$ cat config.mk
export PLATFORM = ihp-sg13g2
export DESIGN_NAME = eth_rx_drain
export DESIGN_NICKNAME = d
export VERILOG_FILES = /design/src/rtl/eth_rx_drain.sv
export SDC_FILE = /design/constraint.sdc
export NUM_CORES = 1
export LEC_CHECK = 0
export ABC_AREA = 1
export BUFFER_PORTS_ARGS = -buffer_cell sg13g2_buf_4
export CAP_MARGIN = 5
export CORE_MARGIN = 17
export CORE_UTILIZATION = 48
export DETAILED_ROUTE_END_ITERATION = 8
export GPL_TIMING_DRIVEN = 0
export PLACE_DENSITY = 0.72
export SYNTH_ARGS = -nofsm -noshare
export SYNTH_HDL_FRONTEND = slang
export SYNTH_SLANG_ARGS = --single-unit
$ cat constraint.sdc
create_clock -name clk_i -period 3.9 [get_ports clk_i]
set_input_delay 0.195 -clock clk_i [delete_from_list [all_inputs] [get_ports clk_i]]
set_output_delay 0.195 -clock clk_i [all_outputs]
set_load 0.005 [all_outputs]
$ cat src/rtl/eth_rx_drain.sv
// Purpose : drains one packet at a time from the MAC receive buffer onto an AXI-Stream master, then releases the buffer.
// Latency : first buffer read one cycle after rx_ready_i is seen in IDLE; first tvalid two cycles after that read; one beat/cycle sustained.
// Backpres: reads are throttled by a 2-entry output FIFO (occupancy + in-flight < 2), so no returned word is ever dropped.
//
// Ports: clk_i/reset_n_i (async active-low); rx_ready_i/rx_packet_size_i from the buffer;
//        buffer_read_addr_o/buffer_read_v_o/buffer_read_data_i read port (1-cycle latency);
//        m_axis_* stream master; clear_buffer_o release pulse; busy_o, packet_count_o, drop_count_o status.
// Optional feature: define ETH_RX_DRAIN_LEN_CHECK_EN to drop sizes < 14 or > buf_size_p and count them.
module eth_rx_drain #(
    parameter int buf_size_p   = 2048,
    parameter int axis_width_p = 64
) (
    input  logic                          clk_i,
    input  logic                          reset_n_i,
    input  logic                          rx_ready_i,
    input  logic [15:0]                   rx_packet_size_i,
    output logic                          clear_buffer_o,
    output logic [$clog2(buf_size_p)-1:0] buffer_read_addr_o,
    output logic                          buffer_read_v_o,
    input  logic [axis_width_p-1:0]       buffer_read_data_i,
    output logic [axis_width_p-1:0]       m_axis_tdata_o,
    output logic [axis_width_p/8-1:0]     m_axis_tkeep_o,
    output logic                          m_axis_tvalid_o,
    output logic                          m_axis_tlast_o,
    input  logic                          m_axis_tready_i,
    output logic                          busy_o,
    output logic [15:0]                   packet_count_o,
    output logic [15:0]                   drop_count_o
);

    localparam int BYTES_P = axis_width_p / 8;
    localparam int AW_P    = $clog2(buf_size_p);

    typedef enum logic [1:0] {
        S_IDLE   = 2'd0,
        S_STREAM = 2'd1,
        S_CLEAR  = 2'd2,
        S_DRAIN  = 2'd3
    } state_e;

    state_e            state_q;
    logic [15:0]       size_q;
    logic [15:0]       beats_q;
    logic [15:0]       rd_cnt_q;     // reads issued for this packet
    logic [15:0]       ret_cnt_q;    // words returned into the FIFO
    logic [AW_P-1:0]   addr_q;
    logic              inflight_q;   // a read was issued last cycle
    logic              streamed_q;   // current packet produces beats
    logic              clear_q;
    logic [15:0]       pkt_cnt_q;

    // Output FIFO, two entries
    logic [axis_width_p-1:0] fifo_dat_q  [2];
    logic [BYTES_P-1:0]      fifo_keep_q [2];
    logic                    fifo_last_q [2];
    logic                    wr_ptr_q;
    logic                    rd_ptr_q;
    logic [1:0]              fifo_cnt_q;

    logic                    push;
    logic                    pop;
    logic [1:0]              occ_after_pop;
    logic                    rd_v;
    logic                    beat_is_last;

    // ------------------------------------------------------------------
    // Size qualification in IDLE
    // ------------------------------------------------------------------
    logic [15:0] size_eff;
    logic [15:0] beats_calc;
    logic        no_stream;
`ifdef ETH_RX_DRAIN_LEN_CHECK_EN
    logic        drop_now;
    logic        dropped_q;
    logic [15:0] drop_cnt_q;
`endif

    always_comb begin
        size_eff  = rx_packet_size_i;
        no_stream = 1'b0;
`ifdef ETH_RX_DRAIN_LEN_CHECK_EN
        drop_now  = (rx_packet_size_i < 16'd14) || (32'(rx_packet_size_i) > 32'(buf_size_p));
        no_stream = drop_now;
`else
        if (32'(rx_packet_size_i) > 32'(buf_size_p)) begin
            size_eff = 16'(buf_size_p);
        end
        no_stream = (rx_packet_size_i == 16'd0);
`endif
        beats_calc = (size_eff + 16'(BYTES_P - 1)) / 16'(BYTES_P);
    end

    // Last-beat byte enables: low (size mod B) bytes, or all when the size is a whole number of words
    logic [15:0]        rem;
    logic [BYTES_P-1:0] keep_last;

    always_comb begin
        rem       = size_q % 16'(BYTES_P);
        keep_last = '0;
        for (int i = 0; i < BYTES_P; i++) begin
            keep_last[i] = (rem == 16'd0) || (16'(i) < rem);
        end
    end

    // ------------------------------------------------------------------
    // Read issue and FIFO control
    // ------------------------------------------------------------------
    assign push            = inflight_q;
    assign m_axis_tvalid_o = (fifo_cnt_q != 2'd0);
    assign pop             = m_axis_tvalid_o && m_axis_tready_i;
    // Occupancy is taken after this cycle's pop so a full-rate stream keeps one read in flight every cycle.
    assign occ_after_pop   = fifo_cnt_q - {1'b0, pop};
    assign rd_v            = (state_q == S_STREAM) && (rd_cnt_q < beats_q) &&
                             ((occ_after_pop + {1'b0, inflight_q}) < 2'd2);
    assign beat_is_last    = (ret_cnt_q == beats_q - 16'd1);

    always_ff @(posedge clk_i or negedge reset_n_i) begin
        if (!reset_n_i) begin
            for (int i = 0; i < 2; i++) begin
                fifo_dat_q[i]  <= '0;
                fifo_keep_q[i] <= '0;
                fifo_last_q[i] <= 1'b0;
            end
            wr_ptr_q   <= 1'b0;
            rd_ptr_q   <= 1'b0;
            fifo_cnt_q <= 2'd0;
        end else begin
            if (push) begin
                fifo_dat_q[wr_ptr_q]  <= buffer_read_data_i;
                fifo_keep_q[wr_ptr_q] <= beat_is_last ? keep_last : '1;
                fifo_last_q[wr_ptr_q] <= beat_is_last;
                wr_ptr_q              <= ~wr_ptr_q;
            end
            if (pop) begin
                rd_ptr_q <= ~rd_ptr_q;
            end
            fifo_cnt_q <= fifo_cnt_q + {1'b0, push} - {1'b0, pop};
        end
    end

    // ------------------------------------------------------------------
    // Packet FSM
    // ------------------------------------------------------------------
    always_ff @(posedge clk_i or negedge reset_n_i) begin
        if (!reset_n_i) begin
            state_q    <= S_IDLE;
            size_q     <= 16'd0;
            beats_q    <= 16'd0;
            rd_cnt_q   <= 16'd0;
            ret_cnt_q  <= 16'd0;
            addr_q     <= '0;
            inflight_q <= 1'b0;
            streamed_q <= 1'b0;
            clear_q    <= 1'b0;
            pkt_cnt_q  <= 16'd0;
`ifdef ETH_RX_DRAIN_LEN_CHECK_EN
            dropped_q  <= 1'b0;
            drop_cnt_q <= 16'd0;
`endif
        end else begin
            inflight_q <= rd_v;
            if (push) begin
                ret_cnt_q <= ret_cnt_q + 16'd1;
            end
            case (state_q)
                S_IDLE: begin
                    clear_q <= 1'b0;
                    if (rx_ready_i) begin
                        size_q     <= size_eff;
                        beats_q    <= no_stream ? 16'd0 : beats_calc;
                        rd_cnt_q   <= 16'd0;
                        ret_cnt_q  <= 16'd0;
                        addr_q     <= '0;
                        streamed_q <= !no_stream;
`ifdef ETH_RX_DRAIN_LEN_CHECK_EN
                        dropped_q  <= drop_now;
`endif
                        if (no_stream) begin
                            state_q <= S_CLEAR;
                            clear_q <= 1'b1;
                        end else begin
                            state_q <= S_STREAM;
                        end
                    end
                end
                S_STREAM: begin
                    if (rd_v) begin
                        addr_q   <= addr_q + AW_P'(BYTES_P);
                        rd_cnt_q <= rd_cnt_q + 16'd1;
                    end
                    // tlast leaving the FIFO means every read has returned and been consumed
                    if (pop && m_axis_tlast_o) begin
                        state_q <= S_CLEAR;
                        clear_q <= 1'b1;
                    end
                end
                S_CLEAR: begin
                    clear_q <= 1'b0;
                    if (streamed_q) begin
                        pkt_cnt_q <= pkt_cnt_q + 16'd1;
                    end
`ifdef ETH_RX_DRAIN_LEN_CHECK_EN
                    if (dropped_q) begin
                        drop_cnt_q <= drop_cnt_q + 16'd1;
                    end
`endif
                    state_q <= S_DRAIN;
                end
                S_DRAIN: begin
                    // Hold here until the MAC drops rx_ready so the released packet is not streamed twice
                    if (!rx_ready_i) begin
                        state_q <= S_IDLE;
                    end
                end
                default: state_q <= S_IDLE;
            endcase
        end
    end

    assign clear_buffer_o     = clear_q;
    assign buffer_read_addr_o = addr_q;
    assign buffer_read_v_o    = rd_v;
    assign m_axis_tdata_o     = fifo_dat_q[rd_ptr_q];
    assign m_axis_tkeep_o     = fifo_keep_q[rd_ptr_q];
    assign m_axis_tlast_o     = fifo_last_q[rd_ptr_q];
    assign busy_o             = (state_q != S_IDLE);
    assign packet_count_o     = pkt_cnt_q;
`ifdef ETH_RX_DRAIN_LEN_CHECK_EN
    assign drop_count_o       = drop_cnt_q;
`else
    assign drop_count_o       = 16'd0;
`endif

endmodule

Yosys cells after proc, flatten, opt, wreduce, memory -nomap -nowiden:

Cells that the tools add are included.

* add/sub/neg operators: 10
* order comparisons: 14
* equal/unequal tests: 8
* multiplexer cells: 39
* bitwise operators: 4
* reduce and logical (&&, ||, !) cells: 26

Operator list (number)
* 2-to-1 mux 64 bit: 4
* bitwise mux 128 bit: 1
* 2-to-1 mux 16 bit: 6
* demux 64 bit (select 1 bit): 1
* adder 16 x 1 -> 16 bit (second input constant): 3
* 2-to-1 mux 8 bit: 5
* zero test 16 bit: 2
* case mux 16 bit (2 select lines): 1
* 2-to-1 mux 11 bit: 2
* case mux 11 bit (2 select lines): 1
* adder 16 x 3 -> 16 bit (second input constant): 1
* bitwise mux 16 bit: 1
* equality test 16 bit: 1
* greater-than comparator 16 x 12 -> 1 bit (second input constant): 1
* < comparator 16 bit: 1
* subtractor 16 x 1 -> 16 bit (second input constant): 1
* 2-to-1 mux 13 bit: 1
* < comparator 3 bit (first input constant): 4
* adder 11 x 4 -> 11 bit (second input constant): 1
* demux 8 bit (select 1 bit): 1
* logical OR 1 bit: 8
* 2-to-1 mux 2 bit: 4
* case mux 2 bit (4 select lines): 1
* 2-to-1 mux 1 bit: 7
* other kinds (23): 42

* bits in registers: 233
* bits of input ports: 84
* output and inout port bits: 120
* logic and storage cells: 120

Depth between registers and ports, before layout:

Gate-level depths: netlist of run 1.

* depth after elaboration: 8
* gate-level depth with buffers: 16
* depth with buffers taken out: 16

Worst setup path before layout of run 1:

Ideal clock, no wire load.

* path kind: register -> register
* start: register state_q[0]
* end: register pkt_cnt_q[15] (netlist: packet_count_o[15])
* setup time: 0.122 ns
* arrival: 1.414 ns
* required time: 3.778 ns
* slack: 2.364 ns
* cell stages (with the launch flop): 17
* buffers on the path: 0
* period minus slack after synthesis: 1.536 ns
* cells stage by stage: dfrbpq_1 -> inv_2 -> nand2_2 -> nor2_2 -> nand2_2 -> nor3_2 -> and2_1 -> nand2_1 -> nor2b_2 -> nand2_1 -> nor2b_2 -> nand2_1 -> nor2b_2 -> nand2_1 -> nor2b_2 -> nand2_1 -> xnor2_1

* longest elaborated chain between the ends: 2

Ends and longest elaborated chain
* start, declared: RTL line 41 `state_e state_q;`
* start signal, assigned: RTL line 146 `state_q <= S_IDLE;`
* start signal, assigned: RTL line 179 `state_q <= S_CLEAR;`
* start signal, assigned: RTL line 182 `state_q <= S_STREAM;`
* equality test 2 bit: RTL line 165 `case (state_q)`
* AND reduction 2 bit (no line)
* end signal, assigned: RTL line 200 `pkt_cnt_q <= pkt_cnt_q + 16'd1;`
* end, declared: RTL line 50 `logic [15:0] pkt_cnt_q;`

No other way between the ends.
A chain may end at the register's enable or synchronous reset.

Worst setup path after layout of run 1:

* start: register rd_ptr_q
* end: output port m_axis_tkeep_o[2]

* longest elaborated chain between the ends: 4

Ends and longest elaborated chain
* start, declared: RTL line 57 `logic rd_ptr_q;`
* start signal, assigned: RTL line 135 `rd_ptr_q <= ~rd_ptr_q;`
* inverter 1 -> 2 bit (implied by the code): RTL line 224 `assign m_axis_tkeep_o = fifo_keep_q[rd_ptr_q];`
* 2-to-1 mux 8 bit (implied by the code) (3 in a row): RTL line 224
* end, declared: RTL line 22 `output logic [axis_width_p/8-1:0] m_axis_tkeep_o,`

No other way between the ends. The select of a mux whose other input is x is not followed.

==> results of run 1 <==
logic make-up (layout without fill, tap and decap cells):
logic type,Yosys count,in the layout,share of synthesized area
xor+xnor,27,27,0.02034
flops,223,223,0.5670
compound gates,186,186,0.08840
other cells,1,19,0.0003767
mux,70,70,0.06591
simple gates,452,452,0.1873
buf+inv,219,522,0.07072
layout by cell type, fill, tap and decap left out:
master and n:
and2_1 5, nor2_2 4, dfrbpq_1 223, nand4_1 8, nand2_2 6, buf_8 6
xnor2_1 17, buf_4 186, o21ai_1 99, buf_1 151, nand2_1 190, nor2_1 143
a22oi_1 9, mux2_1 70, buf_16 28, nand2b_1 6, nand3b_1 3, tielo 19
nor4_1 2, xor2_1 10, nor2b_2 6, inv_2 2, and3_1 2, nor3_1 33
nand3_1 37, nor2b_1 2, nor3_2 5, buf_2 3, a21oi_1 78, inv_1 146
power by group through the flow:
stage	clock (mW)	sequential [mW]	combinational, mW
after floorplan	0	4.38	1.37
after global placement	0	4.44	2.52
after detailed placement	0	4.46	2.66
after CTS	1.78	4.44	2.68
after global routing	1.86	4.49	2.94
final	1.78	4.44	2.65
synthesized netlist by cell type (3+ instances only):
master	instances	area [um^2]
nor3_1	33	299.4
nand4_1	8	87.09
nand2_2	6	65.32
nor2_1	143	1038
and2_1	5	45.36
a21oi_1	78	707.6
nand2_1	190	1379
inv_1	145	789.3
nor2b_2	6	76.20
buf_2	3	27.22
nor2_2	4	43.55
nand2b_1	6	54.43
mux2_1	70	1270
xnor2_1	17	246.8
a22oi_1	9	97.64
xor2_1	10	145.2
nor3_2	5	81.65
nand3_1	37	335.7
buf_1	66	479.0
dfrbpq_1	223	10920
nand3b_1	3	38.10
o21ai_1	99	898.1
registers in the layout (all words and copies together) (netlist names):
name,flops
beats_q,9
buffer_read_addr_o,8
clear_buffer_o,1
fifo_cnt_q,2
fifo_dat_q,128
fifo_keep_q,16
fifo_last_q,2
inflight_q,1
packet_count_o,16
rd_cnt_q,16
rd_ptr_q,1
ret_cnt_q,16
size_q,3
state_q,2
streamed_q,1
wr_ptr_q,1
critical path, stage by stage (launching register included):
cell and delay (ns):
dfrbpq_1 0.16, buf_1 0.19, buf_1 0.18, buf_1 0.25
buf_1 0.17, buf_1 0.26, mux2_1 0.25, buf_4 0.09
metrics by stage:
step	power, mW	cells	hold WS [ns]	setup WS, ns	utilization
after global placement	6.959	1380	0.2639	1.934	0.5623
after floorplan	5.749	1196	0.2537	2.364	-
after detailed placement	7.118	1465	0.2694	2.004	0.5780
after global routing	9.292	1499	0.05066	1.696	0.6135
after CTS	8.902	1499	0.05440	1.806	0.6135
final	8.859	1499	0.06962	1.829	0.6135
worst paths after layout:
kind / end / depth (start not counted) / from
min in group asynchronous: rd_cnt_q[6] / 2 / reset_n_i
max: m_axis_tkeep_o[2] / 7 / rd_ptr_q
min reg2reg: rd_cnt_q[15] / 2 / rd_cnt_q[15]
max in group asynchronous: fifo_dat_q[126] / 5 / reset_n_i
min: beats_q[8] / 3 / rx_packet_size_i[10]
max reg2reg: buffer_read_addr_o[9] / 14 / fifo_cnt_q[0]
cell type report:
class	instances	area (um^2)
repair buffers	269	3288
flip-flops and latches	223	10920
clock buffers	33	1388
fillers	2009	15170
inverters	147	803.8
plain buffers	72	558.8
clock inverters	1	5.443
multi-input cells	735	6975
tie cells	19	137.9
layer usage:
layer,track usage,vias to the layer above,wire (um)
Metal1,-,4580,-
Metal3,0.1623,93,18870
Metal5,0,-,0
Metal4,0.001028,0,728
Metal2,0.2258,3976,20590
==> impl_metrics.yaml, run 1 <==
outcome:
  status: "finished, final reports clean"
synth:
  seq_area_frac_synth: 0.5670
  synth_area_um2: 19270
  synth_warnings: 1
  yosysUniqueCellTypes: 29
  syn_inst: 1178
  ys_seq_elements: 223
  synth.avg_cell_area_um2: 16.36
  ys.flop_type: "dfrbpq_1"
floorplanning:
  die-height_um: 234.4
  die_x_um: 234.4
  io-pin-count: 204
  initial_core_util: 0.4909
  taps: 0
  dieArea_um2: 54920
  row_count: 52
  coreArea_um2: 39250
detailed_routing:
  drc: 0
  num_vias: 8649
  wirelength_um: 40180
  avgRoutedWirePerCell_um: 26.80
  drt_first_pass_iters: 4
  initialDrtViolationCount: 390
  viasPerCell: 5.770
  antenna_left: 0
finish:
  drive_gt1_frac: 0.1641
  antenna_cells: 0
  design_area_um2: 24080
  final_nets: 1584
  area_delta_synth_final_pct: 24.97
clocking:
  cts_resized: 0
  clock-sinks: 223
  cts_buffer_depth: 3
  clock_latency_ns: 0.30
  post_cts.repair.setup_buffers: 0
  cts-root-buf: "buf_8"
  path_clk_slew_ns: 0.03
  cts_made_buffers: 33
  cts_tree: "built"
  postCtsHoldBufs: 0
  ctsHtreeMaxLevel: 2
power_and_ir_drop:
  cellLeakagePower_nw: 1115
  p_int_mw: 6.672
  switchingPower_mw: 2.185
  power.share.sequential: 0.501
  power.share.clock: 0.200
  power_density_nw_per_um2: 367.9
  combPwrFrac: 0.299
  ir_drop_mv: 8.810
  swShare: 0.2467
critical_path:
  reg2reg_slack_ns: 1.97
  arrival_ns: 1.88
  worstPathMaxFanout: 8
  crit_type: "reg2out"
  cp_data_required_time_ns: 3.70
  cp-start-kind: "flip-flop"
  cp-end-kind: "output pin"
sta:
  setup_tns_ns: 0
  finalHoldViolations: 0
  max-slew-margin-rel: 0.8938
  drv_fanout: 0
  finalSetupViolations: 0
  tightest_slew_ns: 0.2662
  max_freq_mhz: 483.0
  skew_ns: 0.01102
  rsz0062_at_grt: "false"
  period_share: 0.5309
  fin_crit_ns: 2.071
  drv_slew: 0
place:
  hpwl_um: 31940
  port_buffers: 184
  place.gp.congestion: 0.5313
  placed_area_um2: 22690
grt:
  overflow: 0
  antenna_found_initial: 0
  grt_use_total: 0.09573
  grt_pass1_vias: 9201
  grt_max_degree: 9
  grt_pass1_wl_um: 62600
min_path:
  hold_class: "in2reg"
run:
  maxCapViolCount: 0
Note: power is estimated with default switching activity, not from simulation.
==> run 2: changes to the inputs <==
--- a/config.mk
+++ b/config.mk
@@ -5,14 +5,14 @@
 export SDC_FILE = /design/constraint.sdc
 export NUM_CORES = 1
 export LEC_CHECK = 0
-export ABC_AREA = 1
+export ABC_AREA = 0
 export BUFFER_PORTS_ARGS = -buffer_cell sg13g2_buf_4
 export CAP_MARGIN = 5
 export CORE_MARGIN = 17
 export CORE_UTILIZATION = 48
 export DETAILED_ROUTE_END_ITERATION = 8
 export GPL_TIMING_DRIVEN = 0
-export PLACE_DENSITY = 0.72
+export PLACE_DENSITY = 0.75
 export SYNTH_ARGS = -nofsm -noshare
 export SYNTH_HDL_FRONTEND = slang
 export SYNTH_SLANG_ARGS = --single-unit
==> constraint.sdc (replaced) <==
create_clock -name clk_i -period 1.9 [get_ports clk_i]
set_input_delay 0.095 -clock clk_i [delete_from_list [all_inputs] [get_ports clk_i]]
set_output_delay 0.095 -clock clk_i [all_outputs]
set_load 0.005 [all_outputs]
==> run 2 against run 1 <==
Effect of this change: synthesized cell count shrank 24%; synthesized area shrank 0.85%; worst setup slack lost 1.7 ns; register-to-register slack lost 1.8 ns; count of clock-buffer cells in the layout is the same; sequential power grew 110%; worst hold slack lost 0.049 ns; total power grew 110%; sequential share of layout area shrank 1.6 points; cell count shrank 15%; critical endpoint is now m_axis_tdata_o[4]; largest power group unchanged; highest routed layer unchanged.
==> impl_metrics.yaml, run 2 <==
clocking:
  path_clk_slew_ns: 0.03
  cts_tree: "built"
  cts_made_buffers: 33
  clock_latency_ns: 0.30
  cts-root-buf: "buf_8"
  ctsHtreeMaxLevel: 2
  cts_buffer_depth: 3
  clock-sinks: 223
power_and_ir_drop:
  power_density_nw_per_um2: 744.2
  cellLeakagePower_nw: 1123
  ir_drop_mv: 13.04
sta:
  rsz0062_at_grt: "false"
  tightest_slew_ns: 0.3555
  finalWorstSetupSlack_ns: 0.1202
  max_freq_mhz: 561.9
  drv_slew: 0
  max-slew-margin-rel: 0.8582
  finalHoldViolations: 0
  finalSetupViolations: 0
  fin_crit_ns: 1.780
  hold_ws_ns: 0.02013
  period_share: 0.9367
  skew_ns: 0.006651
  drv_fanout: 0
floorplanning:
  taps: 0
  io-pin-count: 204
  initial_core_util: 0.4880
  row_count: 52
  coreArea_um2: 39150
  dieArea_um2: 54520
  die-height_um: 233.5
  die_x_um: 233.5
grt:
  overflow: 0
  grt_pass1_vias: 8289
  antenna_found_initial: 0
  grt_use_total: 0.09324
  grt_pass1_wl_um: 60100
  grt_max_degree: 9
detailed_routing:
  drc: 0
  drt_first_pass_iters: 4
  antenna_left: 0
  viasPerCell: 5.907
  initialDrtViolationCount: 297
  wirelength_um: 38750
  avgRoutedWirePerCell_um: 30.37
  num_vias: 7537
synth:
  yosys.area.top_type: "dfrbpq_1"
  ys.flop_type: "dfrbpq_1"
  synth_area_um2: 19110
  yosysMostFrequentCell: "dfrbpq_1"
  synth_top_area_share: 0.5718
  synth_warnings: 1
  ys_seq_elements: 223
  syn_inst: 898
  yosysUniqueCellTypes: 34
  seq_area_frac_synth: 0.5718
  synthTopCellsByArea: "dfrbpq_1, mux2_1, xnor2_1"
  synth.avg_cell_area_um2: 21.28
  synth_common_cells: "dfrbpq_1, mux2_1, buf_1, inv_1, nand2_1"
finish:
  layout_common_cells: "dfrbpq_1, mux2_1, buf_4"
  final_nets: 1361
  top_register: "fifo_dat_q"
  largest_register_ffs: 128
  final_cells: 1276
  antenna_cells: 0
  drive_gt1_frac: 0.1944
  area_delta_synth_final_pct: 30.79
  final_common_cell: "dfrbpq_1"
outcome:
  status: "finished, final reports clean"
critical_path:
  crit_type: "reg2out"
  cp_data_required_time_ns: 1.80
  worstPathMaxFanout: 8
  reg2reg_slack_ns: 0.14
  cp-start-kind: "flip-flop"
  cp-end-kind: "output pin"
  arrival_ns: 1.68
place:
  port_buffers: 184
  hpwl_um: 29400
  dp.cells: 1171
  place.gp.congestion: 0.5320
  place_ws_ns: -0.009189
min_path:
  hold_class: "in2reg"
run:
  maxCapViolCount: 0
==> run 2: cell count changes after synthesis, sizes merged, moves of 15 or more <==
| cell | delta |
|---|---|
| a21oi | -63 |
| and2 | +15 |
| inv | -102 |
| mux2 | +135 |
| nand2 | -152 |
| nand3 | -15 |
| nor2 | -105 |
| nor3 | -20 |
| o21ai | -62 |
| xnor2 | +19 |
==> run 2: critical path, cell delays in order (launching register included) <==
cell      delay, ns
dfrbpq_1       0.17
buf_1          0.13
buf_1          0.29
buf_1          0.20
buf_1          0.26
mux2_1         0.24
buf_4          0.09
==> run 2: path summary, 6_finish.rpt <==
| path | from | end | cells past startpoint |
|---|---|---|---|
| worst max-delay path | rd_ptr_q | m_axis_tdata_o[4] | 6 |
| worst min-delay path | rx_packet_size_i[10] | beats_q[8] | 3 |
| max in group asynchronous | reset_n_i | fifo_dat_q[67] | 6 |
| min in group asynchronous | reset_n_i | ret_cnt_q[1] | 3 |
| worst max register to register | inflight_q | fifo_dat_q[97] | 8 |
| worst min register to register | fifo_keep_q[8] | fifo_keep_q[8] | 1 |
==> run 2: metrics by stage <==
stage                     setup TNS, ns  instance area, um^2    util  power [mW]
final                                 0                24990  0.6382       18.60
after global routing                  0                24990  0.6382       19.36
after CTS                             0                24940  0.6371       18.62
after detailed placement       -0.02410                22420  0.5727       14.86
after global placement                0                21910  0.5595       14.59
after floorplan                       0                19240       -       12.24
==> run 2: metal layers <==
layer,routed length (um),vias to the layer above,share of wire,track usage
Metal5,0,-,0,0
Metal4,400,0,0.010,0
Metal3,17630,67,0.45,0.1526
Metal1,-,3991,-,-
Metal2,20720,3479,0.53,0.2280
==> run 2: logic make-up after synthesis <==
kind of cell,count (synthesis),synth area share
flops,223,0.5718
simple gates,216,0.1029
mux,205,0.1947
buf+inv,120,0.04834
compound gates,80,0.04165
xor+xnor,53,0.04027
other cells,1,0.0003799
==> run 2: power by group <==
part           internal [mW]  switching (mW)
clock network           2.32            1.32
logic                   3.57            2.22
registers               8.57           0.594
==> run 2: final cells by class <==
cell class,instances,area [um^2]
Inverter,45,246.8
Clock inverter,1,5.443
Sequential cell,223,10920
Buffer,75,676.8
Timing Repair Buffer,326,4347
Fill cell,1766,14170
Clock buffer,33,1388
Multi-Input combinational cell,554,7261
Tie cell,19,137.9
==> run 2: repair_timing <==
action | 4_1_cts | 5_1_grt
gates resized for setup | 1 | 7
setup endpoints to repair | 17 | 27
setup buffers | 0 | 1
hold buffers | 69 | 1
pin swaps | 0 | 1
hold endpoints to repair | 132 | 1
==> run 3: changes to the inputs <==
--- a/config.mk
+++ b/config.mk
@@ -6,13 +6,13 @@
 export NUM_CORES = 1
 export LEC_CHECK = 0
 export ABC_AREA = 0
-export BUFFER_PORTS_ARGS = -buffer_cell sg13g2_buf_4
 export CAP_MARGIN = 5
 export CORE_MARGIN = 17
 export CORE_UTILIZATION = 48
 export DETAILED_ROUTE_END_ITERATION = 8
+export DONT_BUFFER_PORTS = 1
 export GPL_TIMING_DRIVEN = 0
-export PLACE_DENSITY = 0.75
+export PLACE_DENSITY = 0.68
 export SYNTH_ARGS = -nofsm -noshare
 export SYNTH_HDL_FRONTEND = slang
 export SYNTH_SLANG_ARGS = --single-unit
==> run 3 against run 2 <==
Effect of this change: die area unchanged; count of clock-buffer cells in the layout is the same; first-iteration DRC count is 24% higher; clock skew increased by 0.0012 ns; cell count fell by 17%; critical path depth rose by 3; cell area down 11%; largest power group unchanged; largest cell class unchanged; global-route usage is 0.70 points lower; the flow now finishes with violations (negative hold slack, max-fanout violations); total power is 7.9% lower; clock power about the same.
==> impl_metrics.yaml, run 3 (same netlist as run 2, synthesis figures left out) <==
outcome:
  status: "finished, violations left"
  violations: "negative hold slack, max-fanout violations"
place:
  place.gp.congestion: 0.5238
  placed_area_um2: 19480
  port_buffers: 0
  hpwl_um: 25470
  place_ws_ns: -0.06635
critical_path:
  r2r-start: "beats_q[0]"
  path_cells: "buf_8, or4_1, buf_4, or4_1, mux2_1, a22oi_1, nand2b_1, nor3_2, a22oi_1"
  crit_start: "beats_q[0]"
  slowest_stage: "nor3_2"
  arrival_ns: 1.90
  worstPathMaxFanout: 8
  cp_data_required_time_ns: 2.06
  cp-start-kind: "flip-flop"
  r2r_cells: 9
  crit_type: "reg2reg"
  cp_slowest_stage_delay_ns: 0.30
  cp-end-kind: "flip-flop"
run:
  maxCapViolCount: 0
finish:
  final_common_cell: "dfrbpq_1"
  final_nets: 1150
  antenna_cells: 0
  area_delta_synth_final_pct: 16.31
  n_fill_cell: 1899
  multi_input_area_um2: 7258
  design_area_um2: 22220
  largest_register_ffs: 128
  drive_gt1_frac: 0.06103
  seqCellArea_um2: 10920
  final_util: 0.5675
  top_register: "fifo_dat_q"
  layout_common_cells: "dfrbpq_1, mux2_1, buf_1"
floorplanning:
  taps: 0
  dieArea_um2: 54520
  initial_core_util: 0.4880
  die_x_um: 233.5
  io-pin-count: 204
  coreArea_um2: 39150
  die-height_um: 233.5
  row_count: 52
detailed_routing:
  avgRoutedWirePerCell_um: 33.81
  drt_first_pass_iters: 4
  initialDrtViolationCount: 368
  wirelength_um: 36010
  antenna_left: 0
  wl_metal4_um: 357
  dr_wl_metal3_um: 16290
  drt-metal2-wl_um: 19360
  num_vias: 6818
  drc: 0
  viasPerCell: 6.402
sta:
  max-slew-margin-rel: 0.8629
  hold_ws_ns: -0.07011
  finalHoldViolations: 58
  finalWorstSetupSlack_ns: 0.1538
  period_share: 0.9191
  fin_crit_ns: 1.746
  max_freq_mhz: 572.7
  rsz0062_at_grt: "false"
  tightest_slew_ns: 0.3439
  drv_fanout: 1
  drv_slew: 0
  skew_ns: 0.007826
  finalSetupViolations: 0
min_path:
  hold_class: "in2async"
clocking:
  clock-sinks: 223
  cts-root-buf: "buf_8"
  post_cts.repair.setup_buffers: 0
  cts_tree: "built"
  ctsHtreeMaxLevel: 2
  cts_made_buffers: 33
  clock_latency_ns: 0.30
  cts_buffer_depth: 3
  path_clk_slew_ns: 0.03
power_and_ir_drop:
  cellLeakagePower_nw: 1245
  p_total_mw: 17.12
  power_density_nw_per_um2: 770.4
  ir_drop_mv: 21.05
grt:
  grt_max_degree: 218
  grt_use_total: 0.08626
  grt_pass1_vias: 7442
  overflow: 0
  grt_pass1_wl_um: 55300
  antenna_found_initial: 0
==> run 3: changes by cell type in the layout (fill, tap and decap cells not counted), sizes merged <==
cell and delta:
dlygate4sd3 +11, buf -222
==> run 3: final timing paths <==
kind                                         end  slack [ns]
setup reg to reg                  fifo_keep_q[6]        0.15
setup / recovery                  fifo_keep_q[6]        0.15
hold reg to reg                   fifo_keep_q[8]        0.28
hold / removal             buffer_read_addr_o[7]       -0.07
max in group asynchronous     packet_count_o[11]        1.34
min in group clk_i                 fifo_cnt_q[0]        0.02
==> run 3: layer usage <==
metal   up-vias  share of wire  track usage
Metal2     3195           0.54       0.2107
Metal1     3560              -            -
Metal5        -              0            0
Metal3       63           0.45       0.1404
Metal4        0         0.0099     0.001195
==> run 3: critical path, delay by kind of cell, from the launching register on <==
| kind | cells | cell delay (ns) |
|---|---|---|
| muxes | 1 | 0.16 |
| DFF | 1 | 0.18 |
| AOI/OAI and AO/OA | 2 | 0.20 |
| buffers and inverters | 2 | 0.17 |
| and+or+nand+nor | 4 | 0.88 |
==> run 3: cell type report <==
type | count | area share
flip-flops and latches | 223 | 0.4916
multi-input cells | 554 | 0.3266
repair buffers | 115 | 0.07128
clock buffers | 33 | 0.06246
plain buffers | 75 | 0.03046
inverters | 45 | 0.01110
tie cells | 19 | 0.006206
clock inverters | 1 | 0.0002450
==> run 3: what timing repair did <==
item,in CTS,in global routing
hold buffers,80,1
hold endpoints to repair,146,9
resized for setup,1,8
cloned,0,0
setup endpoints to repair,23,49
==> run 3: stage by stage <==
step                TNS, ns  std cells
floorplan                 0        916
global placement          0        916
detailed placement  -0.5629        950
CTS                       0       1064
global route              0       1065
finish                    0       1065
==> run 3: power breakdown <==
part / total, mW / switching, mW / internal [mW]
Sequential: 9.16 / 0.589 / 8.57
Combinational: 4.33 / 1.88 / 2.44
Clock: 3.63 / 1.31 / 2.32
Total: 17.1 / 3.78 / 13.3
